<file path="config.mk">
export PLATFORM = asap7
export DESIGN_NAME = omp_pixel_sink
export DESIGN_NICKNAME = d
export VERILOG_FILES = /design/src/rtl/omp_pixel_sink_pkg.sv /design/src/rtl/omp_pixel_sink_pixel_sat_round.sv /design/src/rtl/omp_pixel_sink.sv
export SDC_FILE = /design/constraint.sdc
export NUM_CORES = 2
export LEC_CHECK = 0
export CORE_MARGIN = 0.5
export CORE_UTILIZATION = 45
export CORNER = TC
export CTS_CLUSTER_SIZE = 8
export DETAILED_ROUTE_END_ITERATION = 12
export DONT_BUFFER_PORTS = 1
export SLEW_MARGIN = 25
export SYNTH_ARGS = -nofsm -noshare
export SYNTH_HDL_FRONTEND = slang
export SYNTH_HIERARCHICAL = 1
export SYNTH_MINIMUM_KEEP_SIZE = 0
export SYNTH_SLANG_ARGS = --single-unit
</file>
<file path="constraint.sdc">
# times in ps, capacitances in fF
create_clock -name clk -period 1150 [get_ports clk]
set_input_delay 230 -clock clk [delete_from_list [all_inputs] [get_ports clk]]
set_output_delay 230 -clock clk [all_outputs]
set_load 2 [all_outputs]
</file>
<file path="src/rtl/omp_pixel_sink_pkg.sv">
// Shared constants and read-FSM encoding for the pixel sink and its helpers.
package omp_pixel_sink_pkg;

    localparam int PIX_PER_BLK = 64;
    localparam int PIX_ADDR_W  = 6;
    localparam int PIX_VAL_W   = 24;
    localparam int PIX_OUT_W   = 8;

    typedef enum logic [1:0] {
        R_IDLE    = 2'd0,
        R_FETCH   = 2'd1,
        R_STREAM  = 2'd2,
        R_RELEASE = 2'd3
    } rd_state_e;

endpackage

</file>
<file path="src/rtl/omp_pixel_sink_pixel_sat_round.sv">
// Signed fixed-point coefficient to unsigned 8-bit pixel: round half-up, then clamp to 0..255.
module pixel_sat_round
    import omp_pixel_sink_pkg::*;
#(
    parameter int FRAC_BITS = 12
) (
    input  logic [PIX_VAL_W-1:0] v,
    output logic [PIX_OUT_W-1:0] pix
);

    // One extra bit of headroom so adding the half-LSB can never wrap.
    localparam logic signed [PIX_VAL_W:0] HALF    = 25'sd1 <<< (FRAC_BITS - 1);
    localparam logic signed [PIX_VAL_W:0] PIX_MAX = 25'sd255;
    localparam logic signed [PIX_VAL_W:0] ZERO    = 25'sd0;

    logic signed [PIX_VAL_W:0] v_ext;
    logic signed [PIX_VAL_W:0] sum;
    logic signed [PIX_VAL_W:0] t;

    always_comb begin
        v_ext = signed'({v[PIX_VAL_W-1], v});
        sum   = v_ext + HALF;
        t     = sum >>> FRAC_BITS;
        if (t < ZERO) begin
            pix = '0;
        end else if (t > PIX_MAX) begin
            pix = '1;
        end else begin
            pix = t[PIX_OUT_W-1:0];
        end
    end

endmodule

</file>
<file path="src/rtl/omp_pixel_sink.sv">
// Ping-pong pixel block sink: collects 64 coefficients per bank, then drains them as 8-bit pixels.
module omp_pixel_sink
    import omp_pixel_sink_pkg::*;
#(
    parameter int FRAC_BITS = 12,
    parameter int CNT_W     = 16
) (
    input  logic                  clk,
    input  logic                  rst_n,
    input  logic [PIX_ADDR_W-1:0] pixel_addr,
    input  logic [PIX_VAL_W-1:0]  pixel_val,
    input  logic                  pixel_we,
    input  logic                  block_c_done,
    output logic                  sink_ready,
    output logic [PIX_OUT_W-1:0]  out_data,
    output logic                  out_valid,
    input  logic                  out_ready,
    output logic                  out_last,
    output logic [CNT_W-1:0]      out_blk_cnt,
    output logic                  overflow,
    output logic [1:0]            rd_state_dbg
);

    // Output handshake: a pixel transfers on any rising edge where out_valid && out_ready;
    // while out_valid && !out_ready, out_data/out_last/out_valid do not change.

    localparam logic [PIX_ADDR_W-1:0] LAST_PIX = PIX_ADDR_W'(PIX_PER_BLK - 1);

    logic [PIX_VAL_W-1:0]  mem [0:2*PIX_PER_BLK-1];
    logic [PIX_VAL_W-1:0]  rdata;
    logic [PIX_OUT_W-1:0]  conv_pix;
    logic [1:0]            bank_full, bank_full_nxt;
    logic                  wr_sel, rd_sel;
    rd_state_e             rd_state, rd_state_nxt;
    logic [PIX_ADDR_W-1:0] rd_ptr, rd_ptr_nxt;
    logic                  wr_free, wr_ok, done_ok, fetch, release_blk, hs, last_pix;

    assign wr_free      = ~bank_full[wr_sel];
    assign wr_ok        = pixel_we & wr_free;
    assign done_ok      = block_c_done & wr_free;
    assign sink_ready   = wr_free;
    assign fetch        = (rd_state == R_FETCH);
    assign release_blk  = (rd_state == R_RELEASE);
    assign out_valid    = (rd_state == R_STREAM);
    assign hs           = out_valid & out_ready;
    assign last_pix     = (rd_ptr == LAST_PIX);
    assign out_last     = out_valid & last_pix;
    assign out_data     = out_valid ? conv_pix : '0;
    assign rd_state_dbg = rd_state;

    // Simple-dual-port RAM: bank select is the address MSB; contents are never reset.
    always_ff @(posedge clk) begin
        if (wr_ok) begin
            mem[{wr_sel, pixel_addr}] <= pixel_val;
        end
        if (fetch) begin
            rdata <= mem[{rd_sel, rd_ptr}];
        end
    end

    pixel_sat_round #(.FRAC_BITS(FRAC_BITS)) u_conv (
        .v   (rdata),
        .pix (conv_pix)
    );

    always_comb begin
        rd_state_nxt = rd_state;
        rd_ptr_nxt   = rd_ptr;
        case (rd_state)
            R_IDLE: begin
                if (bank_full[rd_sel]) begin
                    rd_state_nxt = R_FETCH;
                    rd_ptr_nxt   = '0;
                end
            end
            R_FETCH:  rd_state_nxt = R_STREAM;
            R_STREAM: begin
                if (hs) begin
                    if (last_pix) begin
                        rd_state_nxt = R_RELEASE;
                    end else begin
                        rd_state_nxt = R_FETCH;
                        rd_ptr_nxt   = rd_ptr + 1'b1;
                    end
                end
            end
            R_RELEASE: rd_state_nxt = R_IDLE;
            default:   rd_state_nxt = R_IDLE;
        endcase
    end

    // Set (write side) and clear (read side) always address different banks, so both apply.
    always_comb begin
        bank_full_nxt = bank_full;
        if (release_blk) begin
            bank_full_nxt[rd_sel] = 1'b0;
        end
        if (done_ok) begin
            bank_full_nxt[wr_sel] = 1'b1;
        end
    end

    always_ff @(posedge clk or negedge rst_n) begin
        if (!rst_n) begin
            rd_state    <= R_IDLE;
            rd_ptr      <= '0;
            bank_full   <= '0;
            wr_sel      <= 1'b0;
            rd_sel      <= 1'b0;
            overflow    <= 1'b0;
            out_blk_cnt <= '0;
        end else begin
            rd_state  <= rd_state_nxt;
            rd_ptr    <= rd_ptr_nxt;
            bank_full <= bank_full_nxt;
            if (done_ok) begin
                wr_sel <= ~wr_sel;
            end
            if (release_blk) begin
                rd_sel      <= ~rd_sel;
                out_blk_cnt <= out_blk_cnt + 1'b1;
            end
            if ((pixel_we | block_c_done) & ~wr_free) begin
                overflow <= 1'b1;
            end
        end
    end

endmodule

</file>
<file path="asap7_excerpts/config.mk">
# From asap7/config.mk (excerpt)
# A value set with ?= is a default, which the design's own settings replace.
export DONT_USE_CELLS          = *x1p*_ASAP7* *xp*_ASAP7*
export DONT_USE_CELLS          += SDF* ICG*
export IO_PLACER_H             ?= M4
export IO_PLACER_V             ?= M5
export PLACE_DENSITY ?= 0.60
export MIN_ROUTING_LAYER       ?= M2
export MIN_CLK_ROUTING_LAYER   ?= M4
export MAX_ROUTING_LAYER       ?= M7
</file>
<file path="asap7_excerpts/tech.lef">
# From asap7/lef/asap7_tech_1x_201209.lef (excerpt)
LAYER M2
  TYPE ROUTING ;
  DIRECTION HORIZONTAL ;
  WIDTH 0.018 ;
  PITCH 0.045 0.036 ;
END M2
LAYER M3
  TYPE ROUTING ;
  DIRECTION VERTICAL ;
  PITCH 0.036 ;
  WIDTH 0.018 ;
END M3
LAYER M4
  TYPE ROUTING ;
  DIRECTION HORIZONTAL ;
  PITCH 0.048 ;
  WIDTH 0.024 ;
END M4
LAYER M5
  TYPE ROUTING ;
  DIRECTION VERTICAL ;
  PITCH 0.048 ;
  WIDTH 0.024 ;
END M5
LAYER M6
  TYPE ROUTING ;
  DIRECTION HORIZONTAL ;
  PITCH 0.064 ;
  WIDTH 0.032 ;
END M6
LAYER M7
  TYPE ROUTING ;
  DIRECTION VERTICAL ;
  PITCH 0.064 ;
  WIDTH 0.032 ;
  TYPE ROUTING ;
  DIRECTION VERTICAL ;
END M7
# From asap7/lef/asap7sc7p5t_28_R_1x_220121a.lef (excerpt)
SITE asap7sc7p5t
  CLASS CORE ;
  SIZE 0.054 BY 0.270 ;
END asap7sc7p5t
</file>
<file path="asap7_excerpts/setRC.tcl">
# From asap7/setRC.tcl (excerpt)
# Resistance in kohm and capacitance in fF, per um of wire. Final timing uses extracted values instead.
set_layer_rc -layer M2 -resistance 4.62311E-02 -capacitance 1.84542E-01
set_layer_rc -layer M3 -resistance 3.63251E-02 -capacitance 1.53955E-01
set_layer_rc -layer M4 -resistance 2.03083E-02 -capacitance 1.89434E-01
set_layer_rc -layer M5 -resistance 1.93005E-02 -capacitance 1.71593E-01
set_layer_rc -layer M6 -resistance 1.18619E-02 -capacitance 1.76146E-01
set_layer_rc -layer M7 -resistance 1.25311E-02 -capacitance 1.47030E-01
set_wire_rc -signal -resistance 3.23151E-02 -capacitance 1.73323E-01
set_wire_rc -clock -resistance 5.13971E-02 -capacitance 1.44549E-01
</file>
<file path="asap7_excerpts/cells.lib">
/* Parts of the Liberty data used for synthesis and timing (excerpt, values as in the source). It
   holds, for a selection of cell families, the type with the most instances after synthesis. Some
   cells of the worst setup path after synthesis are included. Delay tables are given for some arcs
   of that path. All files have the units and conditions of the first. Everything else is left out.
   */
/* asap7/lib/NLDM/asap7sc7p5t_AO_RVT_TT_nldm_211120.lib.gz */
library (asap7sc7p5t_AO_RVT_TT_nldm_211120) {
  delay_model : table_lookup;
  capacitive_load_unit (1,ff);
  leakage_power_unit : "1pW";
  time_unit : "1ps";
  voltage_unit : "1V";
  nom_temperature : 25;
  nom_voltage : 0.7;
  operating_conditions (PVT_0P7V_25C) {
    process : 1;
    temperature : 25;
    voltage : 0.7;
  }
  lu_table_template (delay_template_7x7_x1) {
    variable_1 : input_net_transition;
    variable_2 : total_output_net_capacitance;
  }
  cell (AO21x1_ASAP7_75t_R) {
    area : 0.08748;
    leakage_power () {
      value : 121.333;
    }
    pin (Y) {
      direction : output;
      function : "(A1 * A2) + (B)";
      timing () {
        related_pin : "A2";
        timing_sense : positive_unate;
        timing_type : combinational;
        cell_rise (delay_template_7x7_x1) {
          index_1 ("5, 10, 20, 40, 80, 160, 320");
          index_2 ("0.72, 1.44, 2.88, 5.76, 11.52, 23.04, 46.08");
          values ( \
            "16.8038, 20.1051, 26.1078, 37.6107, 60.3662, 105.754, 196.461", \
            "18.3292, 21.6238, 27.6304, 39.1432, 61.905, 107.305, 198.041", \
            "21.2231, 24.5057, 30.5382, 42.0399, 64.8235, 110.225, 200.943", \
            "25.2341, 28.6033, 34.7902, 46.37, 69.168, 114.581, 205.303", \
            "30.7877, 34.2057, 40.339, 51.9906, 75.0325, 120.461, 211.18", \
            "38.0617, 41.5957, 47.7751, 59.34, 82.2048, 127.989, 218.891", \
            "47.2921, 51.3045, 57.6855, 69.2553, 92.0466, 137.555, 229.176" \
          );
        }
      }
    }
    pin (A1) {
      direction : input;
      capacitance : 0.556025;
    }
    pin (A2) {
      direction : input;
      capacitance : 0.57002;
    }
    pin (B) {
      direction : input;
      capacitance : 0.570737;
    }
  }
}
/* asap7/lib/NLDM/asap7sc7p5t_INVBUF_RVT_TT_nldm_220122.lib.gz */
library (asap7sc7p5t_INVBUF_RVT_TT_nldm_211120) {
  lu_table_template (delay_template_7x7_x1) {
    variable_1 : input_net_transition;
    variable_2 : total_output_net_capacitance;
  }
  cell (BUFx2_ASAP7_75t_R) {
    area : 0.0729;
    leakage_power () {
      value : 136.426;
    }
    pin (Y) {
      direction : output;
      function : "A";
      timing () {
        related_pin : "A";
        timing_sense : positive_unate;
        timing_type : combinational;
        cell_rise (delay_template_7x7_x1) {
          index_1 ("5, 10, 20, 40, 80, 160, 320");
          index_2 ("1.44, 2.88, 5.76, 11.52, 23.04, 46.08, 92.16");
          values ( \
            "17.1391, 20.4947, 26.5415, 38.1179, 60.9729, 106.576, 197.685", \
            "18.9382, 22.2233, 28.3809, 39.8884, 62.7182, 108.327, 199.436", \
            "22.2077, 25.515, 31.5351, 43.0399, 65.9169, 111.526, 202.637", \
            "27.6291, 31.04, 37.1229, 48.6769, 71.4952, 117.088, 208.215", \
            "34.9755, 38.488, 44.615, 56.2311, 79.1033, 124.755, 215.846", \
            "44.65, 48.4698, 54.6971, 66.3408, 89.2373, 135.164, 226.117", \
            "56.8816, 61.3067, 67.9985, 79.7046, 102.412, 148.057, 239.265" \
          );
        }
      }
    }
    pin (A) {
      direction : input;
      capacitance : 0.534279;
    }
  }
  cell (INVx1_ASAP7_75t_R) {
    area : 0.04374;
    pin (Y) {
      direction : output;
      function : "!A";
      timing () {
        related_pin : "A";
        timing_sense : negative_unate;
        timing_type : combinational;
        cell_rise (delay_template_7x7_x1) {
          index_1 ("5, 10, 20, 40, 80, 160, 320");
          index_2 ("0.72, 1.44, 2.88, 5.76, 11.52, 23.04, 46.08");
          values ( \
            "6.90715, 9.84125, 15.5755, 26.9756, 49.6911, 95.0852, 185.841", \
            "8.69936, 11.6159, 17.3129, 28.738, 51.4415, 96.774, 187.526", \
            "11.5932, 15.2686, 21.1646, 32.4575, 55.0418, 100.506, 191.151", \
            "15.6899, 20.6986, 28.2361, 39.9619, 62.513, 107.798, 198.791", \
            "21.0838, 28.1233, 38.7407, 54.3196, 77.9532, 123.03, 213.516", \
            "28.5652, 38.3047, 53.061, 74.7708, 106.1, 154.007, 243.749", \
            "38.8422, 52.0426, 72.259, 102.852, 146.785, 210.057, 305.864" \
          );
        }
      }
    }
    pin (A) {
      direction : input;
      capacitance : 0.619928;
    }
  }
}
/* asap7/lib/NLDM/asap7sc7p5t_SEQ_RVT_TT_nldm_220123.lib */
library (asap7sc7p5t_SEQ_RVT_TT_nldm_220123) {
  cell (DFFHQNx1_ASAP7_75t_R) {
    area : 0.2916;
    leakage_power () {
      value : 229.737;
    }
    pin (QN) {
      direction : output;
      function : "IQN";
    }
    pin (CLK) {
      direction : input;
      capacitance : 0.474736;
    }
    pin (D) {
      direction : input;
      capacitance : 0.558822;
    }
    ff (IQN,IQNN) {
      clocked_on : "CLK";
      next_state : "!D";
    }
  }
}
/* asap7/lib/NLDM/asap7sc7p5t_SIMPLE_RVT_TT_nldm_211120.lib.gz */
library (asap7sc7p5t_SIMPLE_RVT_TT_nldm_211120) {
  cell (NOR2x1_ASAP7_75t_R) {
    area : 0.08748;
    leakage_power () {
      value : 82.0628;
    }
    pin (Y) {
      direction : output;
      function : "(!A * !B)";
    }
    pin (A) {
      direction : input;
      capacitance : 1.00136;
    }
    pin (B) {
      direction : input;
      capacitance : 1.01718;
    }
  }
}
</file>
# Cells and area after synthesis, for the excerpt's cell types
# synth_cells_by_type
cell	count	area_um2
AO21x1	3623	316.940
NOR2x1	3111	272.150
DFFHQNx1	3096	902.794
BUFx2	1506	109.787
INVx1	721	31.537
types not in the excerpt (31)	4122	444.763
all cells	16179	2077.971

# Cell delays on the worst setup path before layout
# No wires, ideal clock.
# synth_path_start
path_kind	in2reg
input_arrival_ps	230.0
# synth_path_arcs
cell	pins	edge_in_out	in_slew_ps	fanout	output_load_fF	cell_delay_ps	out_arrival_ps
BUFx2	A -> Y	fall -> fall	0.0	9	5.34	24.3	254.3
INVx1	A -> Y	fall -> rise	22.3	8	4.72	29.2	283.5
AND3x1	A -> Y	rise -> rise	44.8	3	1.68	36.6	320.2
BUFx2	A -> Y	rise -> rise	21.6	10	4.98	30.4	350.5
AND3x1	A -> Y	rise -> rise	25.7	3	1.60	31.9	382.5
BUFx2	A -> Y	rise -> rise	20.5	10	9.21	38.6	421.0
BUFx2	A -> Y	rise -> rise	43.8	10	5.70	37.7	458.7
AO21x1	A2 -> Y	rise -> rise	29.3	1	0.56	22.3	481.1
# synth_capture
arrival_time_ps	481.1
required_time_ps	1130.0
slack_ps	648.9

==> run summary <==
The flow ran to the end, but the final reports show violations. The final reports fail on slew limit. The count of vias placed by the detailed router is 75610.

Static timing analysis puts the maximum clock frequency at 1334 MHz. The final setup skew came out at 20.02 ps. In this design, the stage delay of the slowest critical-path cell is 136 ps. The area occupied by registers came out at 500.0 sq um. The count of clock tree sinks is 1706. The total iterations of the first detailed-routing run is 4. The switching fraction of total power came out at 0.2750. The die height is 52.32 um. Timing analysis after detailed placement gives a worst setup slack of 495.3 ps. Post-CTS repair changed the size of 0 cells. The floorplan step defined a core boundary enclosing 2615 sq um. The pin count of the biggest net entering global routing is 160. The post-route DRC violation count is 0. The number of buffers inserted to repair setup after CTS came out at 0. The die width came out at 52.32 um. The headroom to the max-slew limit came out at -1.290. The clock network fraction of total power came out at 0.366. The die area is 2738 sq um. Data arrives at the worst endpoint at 861 ps. The path class of the tightest hold or removal check is flop to flop.

The share of total power dissipated in combinational logic is 0.278. Power spread over the standard cell area amounts to 6230 nW/um^2. The number of buffers created by CTS came out at 231.

The area of the multi-input gates came out at 561.1 sq um. The net count of the finished layout is 8525. The number of warnings printed during yosys synthesis came out at 33.

The signal on the critical path passes through INVx4 -> BUFx10 -> OA211x2 -> AOI211x1 -> OR4x1 -> OA211x2 -> OA33x2 -> AO21x1. The number of buffers on the longest clock path is 3. The via-per-instance ratio is 8.324. The required time of the critical path came out at 1262 ps.

The first global-routing pass estimated 39.19 mm of wire. The critical path is of the flop to flop type. The static leakage power came out at 1226 nW. The number of antenna-violating nets in the routed design is 0.

The final weighted congestion in routability-driven placement is 0.5569. The count of filler cells inserted in the layout is 12180. Summing all placed instances gives a cell area of 1111 sq um.

STA classifies the critical path endpoint as a flop. Of the cells placed in the final design, the portion with a size suffix greater than 1 is 0.1978. The net load switching power came out at 0.002121 W. The max-capacitance violation count is 0. Setup violations remaining at the end of the flow were counted as 0. The synthesized netlist cell count came out at 9478. For this block, the routed nets add up to 26.86 mm of wire. The final design area excluding fillers is 1238 sq um. The sequential cell fraction of total power is 0.356. The most frequent cell on the critical path is OA211x2_ASAP7_75t_R. The critical path startpoint category is a flop. The count of placed standard cells including taps is 8737. The effective utilization at floorplan is 0.4533. The global-route usage over all layers is 0.1153. The number of hold violations in the final report came out at 0. The number of diodes is 0. The clock edge transition at the registers on the reported setup and hold paths came out at 12 ps. The total internal power is 0.005591 W. Each instance of the synthesized netlist takes up on average 0.1251 sq um.

The H-tree depth reported by CTS came out at 4. After global routing the overflow that remains totals 0. The final setup slack of the worst path came out at 400.5 ps.

In the final timing run, aggregate negative setup slack is 0 ps. After the flow finishes, the layout carries non-filler instances totaling 9084. The average detailed-routed wire length per instance came out at 2.957 um. The slowest stage of the critical path belongs to the cell DFFASRHQNx1_ASAP7_75t_R. The transition time of the tightest slew-check pin came out at 732.7 ps. TritonCTS built the clock tree. Setup repair after global routing left no endpoint under its margin. The count of buffers from port buffering is 0. The number of rows in the core area is 189. The shortest clock period the worst path allows after layout is 749.5 ps. The number of buffers inserted by hold repair at cts is 0. The number of max-slew violations in the final report is 249. The clock latency on the worst-skew pair is 130 ps. The ratio of final minimum period to clock period came out at 0.6517. After the first detailed-routing iteration, the DRC count stood at 1668. The via count of the first global-routing pass was 65400. From synthesis to final layout, the design area changed by 4.450%.

The HPWL reported at the end of detailed placement came out at 15.01 mm. The CTS root buffer is BUFx16f_ASAP7_75t_R. The area of the mapped netlist came out at 1185 sq um. The post-route worst hold slack is 68.90 ps. In this run the worst path has a maximum fanout of 128. The worst voltage drop across the vdd grid came out at 2.696 mV.

The I/O pin count is 65.
[layout by cell type (no fill, tap or decap), drive strengths merged, types with 54 or more instances in the layout]
| master | instances |
|---|---|
| AO21 | 1962 |
| AND3 | 54 |
| BUF | 427 |
| OA211 | 523 |
| OAI21 | 128 |
| OA21 | 97 |
| INV | 417 |
| AOI21 | 88 |
| AOI211 | 92 |
| AND2 | 315 |
| AO221 | 54 |
| DFFHQN | 1677 |
| NAND2 | 388 |
| NOR2 | 1703 |
| OR2 | 244 |
| OR4 | 111 |
[flip-flops by register name (all words and copies together), names as in the netlist]
| name | cells |
|---|---|
| rdata | 13 |
| wr_sel | 1 |
| out_blk_cnt | 16 |
| rd_state_dbg | 2 |
| rd_sel | 1 |
| bank_full | 2 |
| mem | 1664 |
| overflow | 1 |
| rd_ptr | 6 |
[power by group through the flow]
stage | clock network, W | registers, W | logic (W)
2_1_floorplan | 0 | 0.00276 | 0.00197
3_3_place_gp | 0 | 0.00279 | 0.00204
3_5_place_dp | 0 | 0.00279 | 0.00206
4_1_cts | 0.00284 | 0.00275 | 0.00207
5_1_grt | 0.00291 | 0.00277 | 0.00223
6_report | 0.00282 | 0.00275 | 0.00214
[layer usage]
| layer | vias up | wire (um) | global-route usage |
|---|---|---|---|
| M1 | 28870 | - | - |
| M2 | 42480 | 11220 | 0.2880 |
| M3 | 3819 | 12520 | 0.2275 |
| M4 | 444 | 2524 | 0.02817 |
| M5 | 0 | 598 | 0.01995 |
| M6 | 0 | 0 | 0 |
| M7 | - | 0 | 0 |
[stage by stage]
stage | power [W] | utilization
2_1_floorplan | 0.004729 | -
3_3_place_gp | 0.004832 | 0.4217
3_5_place_dp | 0.004851 | 0.4248
4_1_cts | 0.007660 | 0.4658
5_1_grt | 0.007912 | 0.4734
6_report | 0.007714 | 0.4734
[worst max-delay path: cells and delay by family (launching register included)]
family	cells	cell delay [ps]
compound gates	5	215
simple gates	1	48
flops	1	136
buf+inv	2	180
[final cells by class]
class	instances	area share
inverter	413	0.01472
clock inverter	12	0.003403
timing repair buffer	181	0.02713
tie	29	0.001025
sequential	1706	0.4039
multi-input combinational	5928	0.4532
tap	569	0.01340
clock buffer	246	0.08328
[final timing paths]
| kind | cells after the start | slack (ps) | startpoint | end |
|---|---|---|---|---|
| min reg2reg | 2 | 69 | mem[18][20]$_DFFE_PP_ | mem[18][20]$_DFFE_PP_ |
| max reg2reg | 8 | 401 | rd_ptr[0]$_DFFE_PN0P_ | rdata[14]$_DFFE_PP_ |
| min in group asynchronous | 0 | 83 | rst_n | out_blk_cnt[4]$_DFFE_PN0P_ |
| max | 8 | 401 | rd_ptr[0]$_DFFE_PN0P_ | rdata[14]$_DFFE_PP_ |
| max in group asynchronous | 0 | 1034 | rst_n | wr_sel$_DFFE_PN0P_ |
| min | 2 | 69 | mem[18][20]$_DFFE_PP_ | mem[18][20]$_DFFE_PP_ |
Power figures use the tool's default switching activity.
